File: src/rtl/vga_timing_pkg.sv
// Shared raster timing types, the 640x480@60 presets and the axis total helper.
package vga_timing_pkg;

   typedef struct packed {
      int unsigned active;
      int unsigned fp;
      int unsigned sync;
      int unsigned bp;
   } timing_t;

   localparam timing_t VGA_640X480_H = '{active: 640, fp: 16, sync: 96, bp: 48};
   localparam timing_t VGA_640X480_V = '{active: 480, fp: 10, sync: 2, bp: 33};

   function automatic int unsigned total(timing_t t);
      return t.active + t.fp + t.sync + t.bp;
   endfunction

endpackage

File: src/rtl/vga_timing_gen_sync_axis_counter.sv
// One raster axis: wrapping position counter with advance enable and
// in-sync / in-active / at-zero decode of the current count.
module sync_axis_counter
   import vga_timing_pkg::*;
#(
   parameter int unsigned ACTIVE = 640,
   parameter int unsigned FP     = 16,
   parameter int unsigned SYNC   = 96,
   parameter int unsigned BP     = 48,
   parameter int unsigned W      = $clog2(ACTIVE + FP + SYNC + BP)
) (
   input  logic         clk_i,
   input  logic         rst_i,
   input  logic         adv_i,
   output logic [W-1:0] cnt_o,
   output logic         wrap_o,
   output logic         sync_o,
   output logic         active_o,
   output logic         zero_o
);

   localparam int unsigned TOTAL = total(timing_t'{ACTIVE, FP, SYNC, BP});
   localparam int unsigned S_LO  = ACTIVE + FP;
   localparam int unsigned S_HI  = ACTIVE + FP + SYNC;

   logic [W-1:0] cnt_q, cnt_d;
   logic [31:0]  cnt32;

   // Compare in 32 bits so sync/total bounds equal to 2^W do not alias.
   assign cnt32    = 32'(cnt_q);
   assign wrap_o   = (cnt32 == TOTAL - 1);
   assign sync_o   = (cnt32 >= S_LO) && (cnt32 < S_HI);
   assign active_o = (cnt32 < ACTIVE);
   assign zero_o   = (cnt_q == '0);
   assign cnt_o    = cnt_q;

   always_comb begin
      cnt_d = cnt_q;
      if (adv_i) begin
         cnt_d = wrap_o ? '0 : cnt_q + 1'b1;
      end
   end

   always_ff @(posedge clk_i) begin
      if (rst_i) cnt_q <= '0;
      else       cnt_q <= cnt_d;
   end

endmodule

File: src/rtl/vga_timing_gen.sv
// Parametrised raster timing generator with pixel clock-enable.
// Define VGA_TIMING_FRAME_CNT_EN to add the o_frame_cnt frame counter.
module vga_timing_gen
   import vga_timing_pkg::*;
#(
   parameter int unsigned H_ACTIVE = VGA_640X480_H.active,
   parameter int unsigned H_FP     = VGA_640X480_H.fp,
   parameter int unsigned H_SYNC   = VGA_640X480_H.sync,
   parameter int unsigned H_BP     = VGA_640X480_H.bp,
   parameter int unsigned V_ACTIVE = VGA_640X480_V.active,
   parameter int unsigned V_FP     = VGA_640X480_V.fp,
   parameter int unsigned V_SYNC   = VGA_640X480_V.sync,
   parameter int unsigned V_BP     = VGA_640X480_V.bp,
   parameter bit          H_POL    = 1'b0,
   parameter bit          V_POL    = 1'b0,
   parameter int unsigned XW       = 10,
   parameter int unsigned YW       = 9
) (
   input  logic          i_clk,
   input  logic          i_rst,
   input  logic          i_ce,
   output logic          o_hsync,
   output logic          o_vsync,
   output logic          o_active_video,
   output logic [XW-1:0] o_x_pos,
   output logic [YW-1:0] o_y_pos,
   output logic          o_line_start,
   output logic          o_frame_start,
`ifdef VGA_TIMING_FRAME_CNT_EN
   output logic          o_vblank_start,
   output logic [15:0]   o_frame_cnt
`else
   output logic          o_vblank_start
`endif
);

   localparam int unsigned HW = $clog2(total(timing_t'{H_ACTIVE, H_FP, H_SYNC, H_BP}));
   localparam int unsigned VW = $clog2(total(timing_t'{V_ACTIVE, V_FP, V_SYNC, V_BP}));

   logic [HW-1:0] h_cnt;
   logic [VW-1:0] v_cnt;
   logic h_wrap, h_sync, h_act, h_zero;
   logic v_sync, v_act, v_zero;

   sync_axis_counter #(
      .ACTIVE (H_ACTIVE), .FP (H_FP), .SYNC (H_SYNC), .BP (H_BP), .W (HW)
   ) u_h (
      .clk_i    (i_clk),
      .rst_i    (i_rst),
      .adv_i    (i_ce),
      .cnt_o    (h_cnt),
      .wrap_o   (h_wrap),
      .sync_o   (h_sync),
      .active_o (h_act),
      .zero_o   (h_zero)
   );

   sync_axis_counter #(
      .ACTIVE (V_ACTIVE), .FP (V_FP), .SYNC (V_SYNC), .BP (V_BP), .W (VW)
   ) u_v (
      .clk_i    (i_clk),
      .rst_i    (i_rst),
      .adv_i    (i_ce & h_wrap),
      .cnt_o    (v_cnt),
      .wrap_o   (),
      .sync_o   (v_sync),
      .active_o (v_act),
      .zero_o   (v_zero)
   );

   logic          hs_q, hs_d, vs_q, vs_d, act_q, act_d;
   logic [XW-1:0] x_q, x_d;
   logic [YW-1:0] y_q, y_d;
   logic          line_q, line_d, frame_q, frame_d, vbl_q, vbl_d;

   // Levels hold between pixel enables; strobes drop on any idle clock.
   always_comb begin
      hs_d    = hs_q;
      vs_d    = vs_q;
      act_d   = act_q;
      x_d     = x_q;
      y_d     = y_q;
      line_d  = 1'b0;
      frame_d = 1'b0;
      vbl_d   = 1'b0;
      if (i_ce) begin
         hs_d    = h_sync ? H_POL : ~H_POL;
         vs_d    = v_sync ? V_POL : ~V_POL;
         act_d   = h_act & v_act;
         x_d     = (h_act & v_act) ? XW'(h_cnt) : '0;
         y_d     = (h_act & v_act) ? YW'(v_cnt) : '0;
         line_d  = h_zero;
         frame_d = h_zero & v_zero;
         vbl_d   = h_zero & (32'(v_cnt) == V_ACTIVE);
      end
   end

   always_ff @(posedge i_clk) begin
      if (i_rst) begin
         hs_q    <= ~H_POL;
         vs_q    <= ~V_POL;
         act_q   <= 1'b0;
         x_q     <= '0;
         y_q     <= '0;
         line_q  <= 1'b0;
         frame_q <= 1'b0;
         vbl_q   <= 1'b0;
      end else begin
         hs_q    <= hs_d;
         vs_q    <= vs_d;
         act_q   <= act_d;
         x_q     <= x_d;
         y_q     <= y_d;
         line_q  <= line_d;
         frame_q <= frame_d;
         vbl_q   <= vbl_d;
      end
   end

   assign o_hsync        = hs_q;
   assign o_vsync        = vs_q;
   assign o_active_video = act_q;
   assign o_x_pos        = x_q;
   assign o_y_pos        = y_q;
   assign o_line_start   = line_q;
   assign o_frame_start  = frame_q;
   assign o_vblank_start = vbl_q;

`ifdef VGA_TIMING_FRAME_CNT_EN
   logic [15:0] fcnt_q, fcnt_d;
   logic        fseen_q, fseen_d;

   // The first frame after reset keeps count 0; later frame starts bump it.
   always_comb begin
      fcnt_d  = fcnt_q;
      fseen_d = fseen_q;
      if (frame_d) begin
         fseen_d = 1'b1;
         if (fseen_q) fcnt_d = fcnt_q + 16'd1;
      end
   end

   always_ff @(posedge i_clk) begin
      if (i_rst) begin
         fcnt_q  <= '0;
         fseen_q <= 1'b0;
      end else begin
         fcnt_q  <= fcnt_d;
         fseen_q <= fseen_d;
      end
   end

   assign o_frame_cnt = fcnt_q;
`endif

endmodule

File: config.mk
export PLATFORM = asap7
export DESIGN_NAME = vga_timing_gen
export DESIGN_NICKNAME = d
export VERILOG_FILES = /design/src/rtl/vga_timing_pkg.sv /design/src/rtl/vga_timing_gen_sync_axis_counter.sv /design/src/rtl/vga_timing_gen.sv
export SDC_FILE = /design/constraint.sdc
export NUM_CORES = 1
export LEC_CHECK = 0
export BUFFER_PORTS_ARGS = -buffer_cell BUFx2_ASAP7_75t_R
export CAP_MARGIN = 20
export CORE_ASPECT_RATIO = 0.7
export CORE_UTILIZATION = 25
export CORNER = WC
export DETAILED_ROUTE_END_ITERATION = 10
export HOLD_SLACK_MARGIN = 5.0
export PLACE_DENSITY = 0.43
export SYNTH_ARGS = -nofsm -noshare
export SYNTH_HDL_FRONTEND = slang
export SYNTH_SLANG_ARGS = --single-unit
export TNS_END_PERCENT = 20
File: constraint.sdc
# times in ps, capacitances in fF
create_clock -name i_clk -period 540 [get_ports i_clk]
set_clock_uncertainty 20 [all_clocks]
set_input_delay 81 -clock i_clk [delete_from_list [all_inputs] [get_ports i_clk]]
set_output_delay 81 -clock i_clk [all_outputs]
set_load 0.5 [all_outputs]
# Word-level counts from Yosys, hierarchy flattened
# Cells that the tools add are included.
# word_totals
reg_bits	45
latch_bits	0
mem_bits_rw	0
romBits	0
in_bits	3
output_inout_bits	25
elab_cells	37
n_memories	0
# classes
addsub	2
n_mul	0
n_div	0
order_cmp	6
eq_ne	3
shifts	0
muxes	6
bitwise_logic	5
n_reduce_logical	5
# ops
op	count
2-to-1 mux 10 bit	3
adder 10 x 1 -> 10 bit (second input constant)	2
equality test 10 bit (second input constant)	2
zero test 10 bit	2
less-than comparator 10 bit (second input constant)	2
less-than comparator 10 x 9 -> 1 bit (second input constant)	2
equality test 10 x 9 -> 1 bit (second input constant)	1
>= comparator 10 bit (second input constant)	1
>= comparator 10 x 9 -> 1 bit (second input constant)	1
2-to-1 mux 9 bit	1
bitwise AND 1 bit	4
logical AND 1 bit	2
2-to-1 mux 1 bit	2
OR reduction 2 bit	1
inverter 1 bit	1

# Longest topological paths before layout
# Gate-level depths: netlist (run 1).
# depth
word_depth	3
ltp_mapped	6
mapped_depth_nobuf	4

# Hierarchy
# From an unflattened synthesis (run 1), not the netlist that was laid out.
# hier_totals
hier_cells	242
hier_area_um2	31.085
# by_module_without_submodules
module	n_inst	cells_each	area_each_um2	seq_area_each_um2
vga_timing_gen	1	116	15.557	7.290
sync_axis_counter (u_v)	1	63	7.829	2.916
sync_axis_counter (u_h)	1	63	7.698	2.916

# Worst setup path before layout (run 1)
# Ideal clock, no wire load.
# synth_timing
path_type	register -> register
start	reg u_h.cnt_q[4] (netlist: u_h.cnt_o[4])
end	reg u_v.cnt_q[2] (netlist: u_v.cnt_o[2])
setup_time_ps	7.9
arrival_time_ps	367.2
required_ps	512.1
slack_ps	144.9
stages_incl_launch_ff	7
path_buffers	2
period_less_slack_ps	395.1
path_cell_list	DFFHQNx1 -> OR2x2 -> OR4x1 -> BUFx6f -> OR3x1 -> OA211x2 -> BUFx6f
# synth_between
elab_chain_cells	2
# synth_rtl
element	line	rtl
from (decl)	vga_timing_gen_sync_axis_counter.sv:26	logic [W-1:0] cnt_q, cnt_d;
from (signal assigned)	vga_timing_gen_sync_axis_counter.sv:46	else cnt_q <= cnt_d;
equality test 10 bit	vga_timing_gen_sync_axis_counter.sv:31	assign wrap_o = (cnt32 == TOTAL - 1);
bitwise AND 1 bit	vga_timing_gen.sv:63	.adv_i (i_ce & h_wrap),
to (signal assigned)	vga_timing_gen_sync_axis_counter.sv:46	
to (decl)	vga_timing_gen_sync_axis_counter.sv:26	
# Every way passes these cells.
# A chain may end at the register's enable or synchronous reset.

# Worst setup path in the final report (run 1)
# layout_timing
start	reg u_h.cnt_q[4] (netlist: u_h.cnt_o[4])
end	reg u_v.cnt_q[7] (netlist: u_v.cnt_o[7])
# Same word-level chain as after synthesis.

==> results of run 1 <==
synth_stat cells (all sizes together):
cell type  count
INV           48
DFFHQN        45
AND2          20
NOR2          20
BUF           18
AO22          13
AND3          12
AND4          12
AND5           9
NAND2          9
OR3            9
AO21           7
OA21           6
AOI22          5
OAI21          5
OR2            5
OR5            5
OA211          4
OR4            4
OA31           3
AO31           2
NAND3          2
XNOR2          2
AO221          1
kinds of logic after synthesis:
family,count (synthesis)
AO/OA/AOI/OAI,46
XOR/XNOR,2
buffers and inverters,66
flip-flops,45
AND/OR/NAND/NOR,107
routing by layer:
| metal | GRT usage | up-vias | share of wire |
|---|---|---|---|
| M1 | - | 953 | - |
| M5 | 0.00834 | 0 | 0.012 |
| M3 | 0.0786 | 99 | 0.40 |
| M2 | 0.135 | 1296 | 0.52 |
| M6 | 0 | 0 | 0 |
| M4 | 0.0184 | 15 | 0.069 |
| M7 | 0 | - | 0 |
worst register-to-register path, delay by kind of cell (launching register included):
kind / cells / stage delay, ps
and+or+nand+nor: 3 / 260
DFF: 1 / 114
AOI/OAI and AO/OA: 1 / 16
power groups by stage:
stage          registers [uW]  clock network (uW)  logic [uW]
2_1_floorplan            83.7                   0        8.51
3_3_place_gp             83.2                   0        12.3
3_5_place_dp             83.2                   0        12.3
4_1_cts                  79.9                44.4        12.3
5_1_grt                  79.9                46.3        13.1
6_report                 79.9                43.4        12.2
flip-flops by register name (all words and copies together) (netlist names):
signal / flops
o_hsync: 1
o_frame_start: 1
o_line_start: 1
u_h.cnt_o: 10
o_vsync: 1
o_y_pos: 9
o_active_video: 1
o_vblank_start: 1
u_v.cnt_o: 10
o_x_pos: 10
placed cells by master, fill, tap and decap left out, types with 7 or more instances in the layout:
cell type	n
INVx1	48
DFFHQNx1	45
BUFx2	36
NOR2x1	20
AND2x2	20
AO22x1	13
AND3x1	11
AND4x1	10
AND5x1	9
NAND2x1	9
OR3x1	9
AO21x1	7
per-stage QoR:
step	hold slack (ps)	std cells
2_1_floorplan	74.2	266
3_3_place_gp	75.2	354
3_5_place_dp	75.2	354
4_1_cts	35.7	362
5_1_grt	38.4	362
6_report	38.5	362
final cells by class:
| class | instances | area, um2 |
|---|---|---|
| Sequential cell | 45 | 13.1 |
| Clock inverter | 1 | 0.0729 |
| Inverter | 48 | 2.10 |
| Clock buffer | 7 | 0.700 |
| Fill cell | 615 | 92.9 |
| Tap cell | 70 | 2.04 |
| Timing Repair Buffer | 36 | 2.64 |
| Multi-Input combinational cell | 155 | 16.5 |
worst max-delay path by stage:
stage                         to  cells after the start          from
global placement    u_v.cnt_o[3]                      5          i_ce
CTS                 u_v.cnt_o[7]                      4  u_h.cnt_o[4]
global route          o_x_pos[2]                      4  u_v.cnt_o[6]
floorplan           u_v.cnt_o[2]                      6  u_h.cnt_o[4]
finish              u_v.cnt_o[7]                      4  u_h.cnt_o[4]
detailed placement  u_v.cnt_o[3]                      5          i_ce
==> metrics, run 1 <==
Comb pwr share 0.090; post-route clock period utilization 0.796; R2R setup slack approximately 110 ps; Crit. End Element flop; Antenna diodes 0; RSZ-0062 raised after global routing no; largest family of logic cells by synthesized area simple AND/OR/NAND/NOR gates; CP startpoint kind flop; Clock Pin Slew Worst Setup and Hold Paths 39 ps; switching part of the total 0.247; global-route wire length before repair 1.12 mm; total grt overflow 0; syn_nets 269; Bufs and invs on worst path 0; Worst VDD drop 0.956 mV; cts hold-fix bufs 0; largest net degree at the start of global routing 26; Pwr per Cell Area 3640 mW/mm2; Req. time, crit path 583 ps; TritonCTS Sinks 45; final worst slack 110 ps; Sw Pwr 33.5 uW; CTS root buffer BUFx4; YS warnings 1; Tmin final ~430 ps; Critical Path, Cell by Cell OR2x2, OR4x1, OR5x2, OAI21x1; Mean Syn Cell Area approximately 0.13 um2; max-slew violations 0; total iterations of the first detailed-routing run 3; simple-gate area share of the yosys netlist 0.308; total track usage 0.0488; Area Overhead vs Synth 11.7%; Core Rows 35; Die X 15.8 um; post-synthesis xor/xnor area fraction 0.00963; port buffer count 27; placer congestion estimate between 0.5 and 0.6; clock latency on the worst-skew pair 83 ps; final hold violations 0; CP Data Arrival Time 473 ps; H-tree levels 2; Worst Hold Class in -> reg; Yosys cell types 30; crit-path max FO 10; clk buf depth 2; M4 wire length 51 um; MaxCap Viol Count 0; core box area 130 um2; Post-CTS Setup Inserts 0; CTS Buf Count 5; delay-heaviest family, CP simple AND/OR/NAND/NOR gates; Crit Reg-Reg Endpoint u_v.cnt_o[7]; worst hold start i_ce; WL/cell around 2.0 um; dpl cell area 36.5 um2; I/O pins 28; largest stage delay on the critical path 114 ps; area share of fa/ha/maj cells after synthesis 0; Initial DRC Count 74; post_cts resized 0; CTS tree built; leakage about 0.47 uW; slowest CP cell DFFHQNx1; Die Area 184 um2; top cells by area, synth DFFHQNx1, INVx1, AND2x2; Clock power frac 0.320; Worst Hold Path EP o_active_video; P_int 102 uW; Vias per Instance around 6.5; Worst slew margin 0.500; WL final 734 um; Syn Inst Count 266; worst hold path cell count 3; worst reg2reg path depth 4; DP HPWL 523 um; Initial Util 0.256; worst slack, placed around 100 ps; Post-Syn Area 33.3 um2; sequential area share after synthesis 0.394; critical path class reg -> reg; post-route design area ~37 um2; M3 routed WL 290 um; fin util 0.286; Post-DRT Antenna Nets 0; r2r startpoint u_h.cnt_o[4]; setup TNS 0 ps; DRT M2 WL 382 um; drt drc 0; area leader, netlist DFFHQNx1; fin nets 294; Finish-stage setup viols 0; Slew @ Worst Pin 160 ps; Yosys top cell area share 0.394; synthesized flop and latch total 45; share of power burned in registers 0.590; Pwr Total 135 uW; FMAX 2330 MHz; post-synthesis compound-gate area fraction 0.179; vias in the first global route 2075; routed via count between 2000 and 2500; layout cell share with drive strength beyond 1 0.318; Die H 11.7 um; status complete, no violations
Note: power is estimated with default switching activity, not from simulation.
==> run 2, diff against run 1 <==
==> constraint.sdc (replaced) <==
# times in ps, capacitances in fF
create_clock -name i_clk -period 410 [get_ports i_clk]
set_clock_uncertainty 20 [all_clocks]
set_input_delay 61.5 -clock i_clk [delete_from_list [all_inputs] [get_ports i_clk]]
set_output_delay 61.5 -clock i_clk [all_outputs]
set_load 0.5 [all_outputs]
==> run 2 against run 1 <==
Non-clock buffer count rose by 21. Fmax rose by 8.4%. Total power rose by 46%. Worst hold slack got worse by 28 ps. Critical path type unchanged. Critical endpoint unchanged. Register-to-register slack got worse by 97 ps.
==> metrics, run 2 (synthesized netlist as in run 1, its figures left out) <==
worst hold start i_rst; port buffer count 27; placer congestion estimate 0.523; clock latency on the worst-skew pair about 84 ps; Worst Hold Class in -> reg; Critical Path, Cell by Cell OR2x2, OR4x2, OR5x2, OAI21x1; largest stage delay on the critical path 108 ps; Post-DRT Antenna Nets 0; Worst Hold Path EP o_y_pos[7]; TritonCTS Sinks 45; fin nets about 320; total iterations of the first detailed-routing run 3; largest net degree at the start of global routing 22; r2r startpoint u_h.cnt_o[3]; dpl cell area ~38 um2; drt drc 0; crit-path max FO 8; DRT M2 WL 386 um; post-route clock period utilization 0.968; Area Overhead vs Synth 18.0%; Antenna diodes 0; MaxCap Viol Count 0; max-slew violations 0; Tmin final about 400 ps; setup TNS 0 ps; Clock Pin Slew Worst Setup and Hold Paths 39 ps; slowest CP cell DFFHQNx1; leakage 0.516 uW; post-route design area 39.3 um2; CTS tree built; Initial Util 0.256; total track usage 0.0497; status complete, no violations; Worst VDD drop 1.74 mV; Finish-stage setup viols 0; final hold violations 0; WL final ~740 um; Die X about 16 um; Slew @ Worst Pin 122 ps; Req. time, crit path 453 ps; vias in the first global route 2156; Pwr per Cell Area 5040 mW/mm2; Die Area 184 um2; CTS Buf Count 5; DP HPWL about 540 um; commonest non-fill, non-tap cell in the layout BUFx2; I/O pins 28; Die H 11.7 um; RSZ-0062 raised after global routing no; Crit Reg-Reg Endpoint u_v.cnt_o[7]; most frequent cells in the layout BUFx2, INVx1, DFFHQNx1, NOR2x1, AND2x2; fin util 0.302; Vias per Instance 6.37; M4 wire length 54 um; Initial DRC Count 66; M3 routed WL roughly 290 um; worst hold path cell count 3; WL/cell roughly 1.9 um; worst reg2reg path depth 4; clk buf depth 2; Core Rows 35; routed via count 2441; Crit. End Element flop; CP Data Arrival Time 439 ps; Worst slew margin 0.619; core box area 130 um2; CP startpoint kind flop; R2R setup slack 13 ps; global-route wire length before repair roughly 1.1 mm; FMAX 2520 MHz; layout cell share with drive strength beyond 1 0.367; CTS root buffer BUFx4; total grt overflow 0; H-tree levels 2; Pwr Total 198 uW; critical path class reg -> reg
run 2: cell types whose count changed in the layout (fill, tap and decap cells not counted), sizes merged:
cell | before | now
BUF | 43 | 64
run 2: metrics by stage:
step           worst slack [ps]  hold WS, ps  cells
3_3_place_gp               16.6         75.7    370
2_1_floorplan              14.9         61.3    266
6_report                   13.3         11.0    383
4_1_cts                    7.76         9.19    378
5_1_grt                    7.93         11.6    383
3_5_place_dp               11.3         75.6    370
run 2: report_power, final:
group,total (uW),switching [uW],internal [uW]
clock,75.6,34.9,40.7
sequential,106,1.93,104
combinational,16.3,8.66,7.23
run 2: cell type report:
cell class,instances,area [um2]
clock buffer,7,1.06
clock inverter,1,0.0729
fill,616,90.8
inverter,48,2.10
multi-input combinational,155,16.6
sequential,45,13.1
tap,70,2.04
timing repair buffer,57,4.34
run 2: worst max-delay path: cells and delay by family, from the launching register on:
family | cells | cell delay, ps
DFF | 1 | 108
and+or+nand+nor | 3 | 232
AOI/OAI and AO/OA | 1 | 16
run 2: worst max-delay path by stage:
stage / slack [ps] / start / cells past startpoint / end
final: 13 / u_h.cnt_o[3] / 4 / u_v.cnt_o[7]
after global placement: 17 / u_h.cnt_o[2] / 5 / u_h.cnt_o[5]
after detailed placement: 11 / u_h.cnt_o[3] / 5 / u_h.cnt_o[5]
after global routing: 8 / u_h.cnt_o[3] / 4 / u_v.cnt_o[6]
after floorplan: 15 / u_h.cnt_o[4] / 6 / u_v.cnt_o[2]
after CTS: 8 / u_h.cnt_o[3] / 5 / u_h.cnt_o[5]
run 2: timing repair:
action                     4_1_cts  5_1_grt
hold buffers                     0        0
setup buffers                    0        5
setup endpoints to repair        0        4
resized for setup                0        1
run 2: per-layer routing:
metal	up-vias	part of all wire	GRT usage
M1	995	-	-
M2	1317	0.52	0.139
M3	114	0.39	0.0773
M4	15	0.073	0.0199
M5	0	0.015	0.00880
M6	0	0	0
M7	-	0	0
==> run 3, diff against run 2 <==
--- a/config.mk
+++ b/config.mk
@@ -13,6 +13,7 @@
 export DETAILED_ROUTE_END_ITERATION = 10
 export HOLD_SLACK_MARGIN = 5.0
 export PLACE_DENSITY = 0.43
+export REMOVE_ABC_BUFFERS = 1
 export SYNTH_ARGS = -nofsm -noshare
 export SYNTH_HDL_FRONTEND = slang
 export SYNTH_SLANG_ARGS = --single-unit
==> run 3 against run 2 <==
Global-route usage about the same. Die area unchanged. Cell area down 2.1%. Sequential cell count unchanged. Count of clock-buffer cells in the layout unchanged. Non-clock buffer count down 4. Largest cell class unchanged. Highest routed layer unchanged.
==> metrics, run 3 (synthesized netlist as in run 1, its figures left out) <==
status complete, no violations; CTS root buffer BUFx4; delay-heaviest family, CP simple AND/OR/NAND/NOR gates; total track usage 0.0494; fin util 0.296; leakage 0.497 uW; slowest CP cell DFFHQNx1; largest stage delay on the critical path approximately 120 ps; Antenna diodes 0; worst hold start i_rst; TritonCTS Sinks 45; commonest non-fill, non-tap cell in the layout BUFx2; Post-CTS Setup Inserts 0; CP startpoint kind flop; max-slew violations 0; Die X 15.8 um; Pwr Total between 150 and 200 uW; layout cell share with drive strength beyond 1 0.354; cts hold-fix bufs 0; WL/cell 1.97 um; port buffer count 27; Tmin final 393 ps; WL final 745 um; Clock Pin Slew Worst Setup and Hold Paths 39 ps; Die H 11.7 um; worst slack, placed 21.5 ps; post-route clock period utilization 0.959; Area Overhead vs Synth 15.5%; Initial Util 0.256; H-tree levels 2; setup TNS 0 ps; vias in the first global route 2126; largest net degree at the start of global routing 21; Worst slew margin 0.601; fin nets 311; Core Rows 35; total grt overflow 0; Vias per Instance 6.44; CP Data Arrival Time 438 ps; final worst slack 16.9 ps; total iterations of the first detailed-routing run 4; Crit. End Element flop; final hold violations 0; Worst VDD drop about 1.1 mV; critical path class reg -> reg; global-route wire length before repair 1.14 mm; drt drc 0; worst reg2reg path depth 4; clock latency on the worst-skew pair 83 ps; crit-path max FO 19; Slew @ Worst Pin 128 ps; worst hold path cell count 3; routed via count around 2400; CTS Buf Count 5; most frequent cells in the layout BUFx2, INVx1, DFFHQNx1, NOR2x1, AND2x2; MaxCap Viol Count 0; RSZ-0062 raised after global routing no; CTS tree built; placer congestion estimate 0.527; Worst Hold Class in -> reg; WP depth 4; Finish-stage setup viols 0; FMAX 2540 MHz; Req. time, crit path between 400 and 500 ps; r2r startpoint u_h.cnt_o[9]; DP HPWL 556 um; Die Area about 180 um2; Initial DRC Count 59; Bufs and invs on worst path 0; Pwr per Cell Area around 4600 mW/mm2; Post-DRT Antenna Nets 0; Critical Path, Cell by Cell AO21x1, AND4x2, AO22x1, AND2x2; I/O pins 28; post_cts resized 0; core box area around 130 um2; clk buf depth 2; Critical path origin u_h.cnt_o[9]
run 3: stage by stage:
step,hold slack [ps],area (um2),cells
after floorplan,36.6,31.8,248
after detailed placement,76.6,37.8,371
final,38.0,38.5,378
after global placement,76.6,37.8,371
after global routing,38.2,38.5,378
after CTS,39.0,38.5,378
run 3: path summary, 6_finish.rpt:
| check | to | slack (ps) |
|---|---|---|
| max | o_y_pos[6] | 17 |
| min | o_y_pos[8] | 38 |
| max reg2reg | o_y_pos[6] | 17 |
| min reg2reg | o_y_pos[8] | 76 |
run 3: cell type report:
type	instances	area, um2
clock buffers	7	0.700
fillers	618	91.6
inverters	48	2.10
multi-input cells	155	16.5
flip-flops and latches	45	13.1
well taps	70	2.04
repair buffers	53	3.97
run 3: power by group:
group | leakage (uW) | internal [uW] | switching, uW | total (uW)
clock network | 0.0111 | 22.6 | 32.4 | 55.1
registers | 0.116 | 104 | 1.59 | 106
logic | 0.370 | 6.27 | 8.54 | 15.2
run 3: worst register-to-register path, stage by stage, from the launching register on:
cell	delay [ps]
DFFHQNx1	115
AO21x1	42
AND4x2	107
AO22x1	61
AND2x2	30
run 3: per-layer routing:
metal / global-route usage / wire [um] / vias up
M6: 0 / 0 / 0
M7: 0 / 0 / -
M4: 0.0199 / 61 / 17
M2: 0.142 / 390 / 1312
M5: 0.00902 / 11 / 0
M1: - / - / 986
M3: 0.0736 / 281 / 119
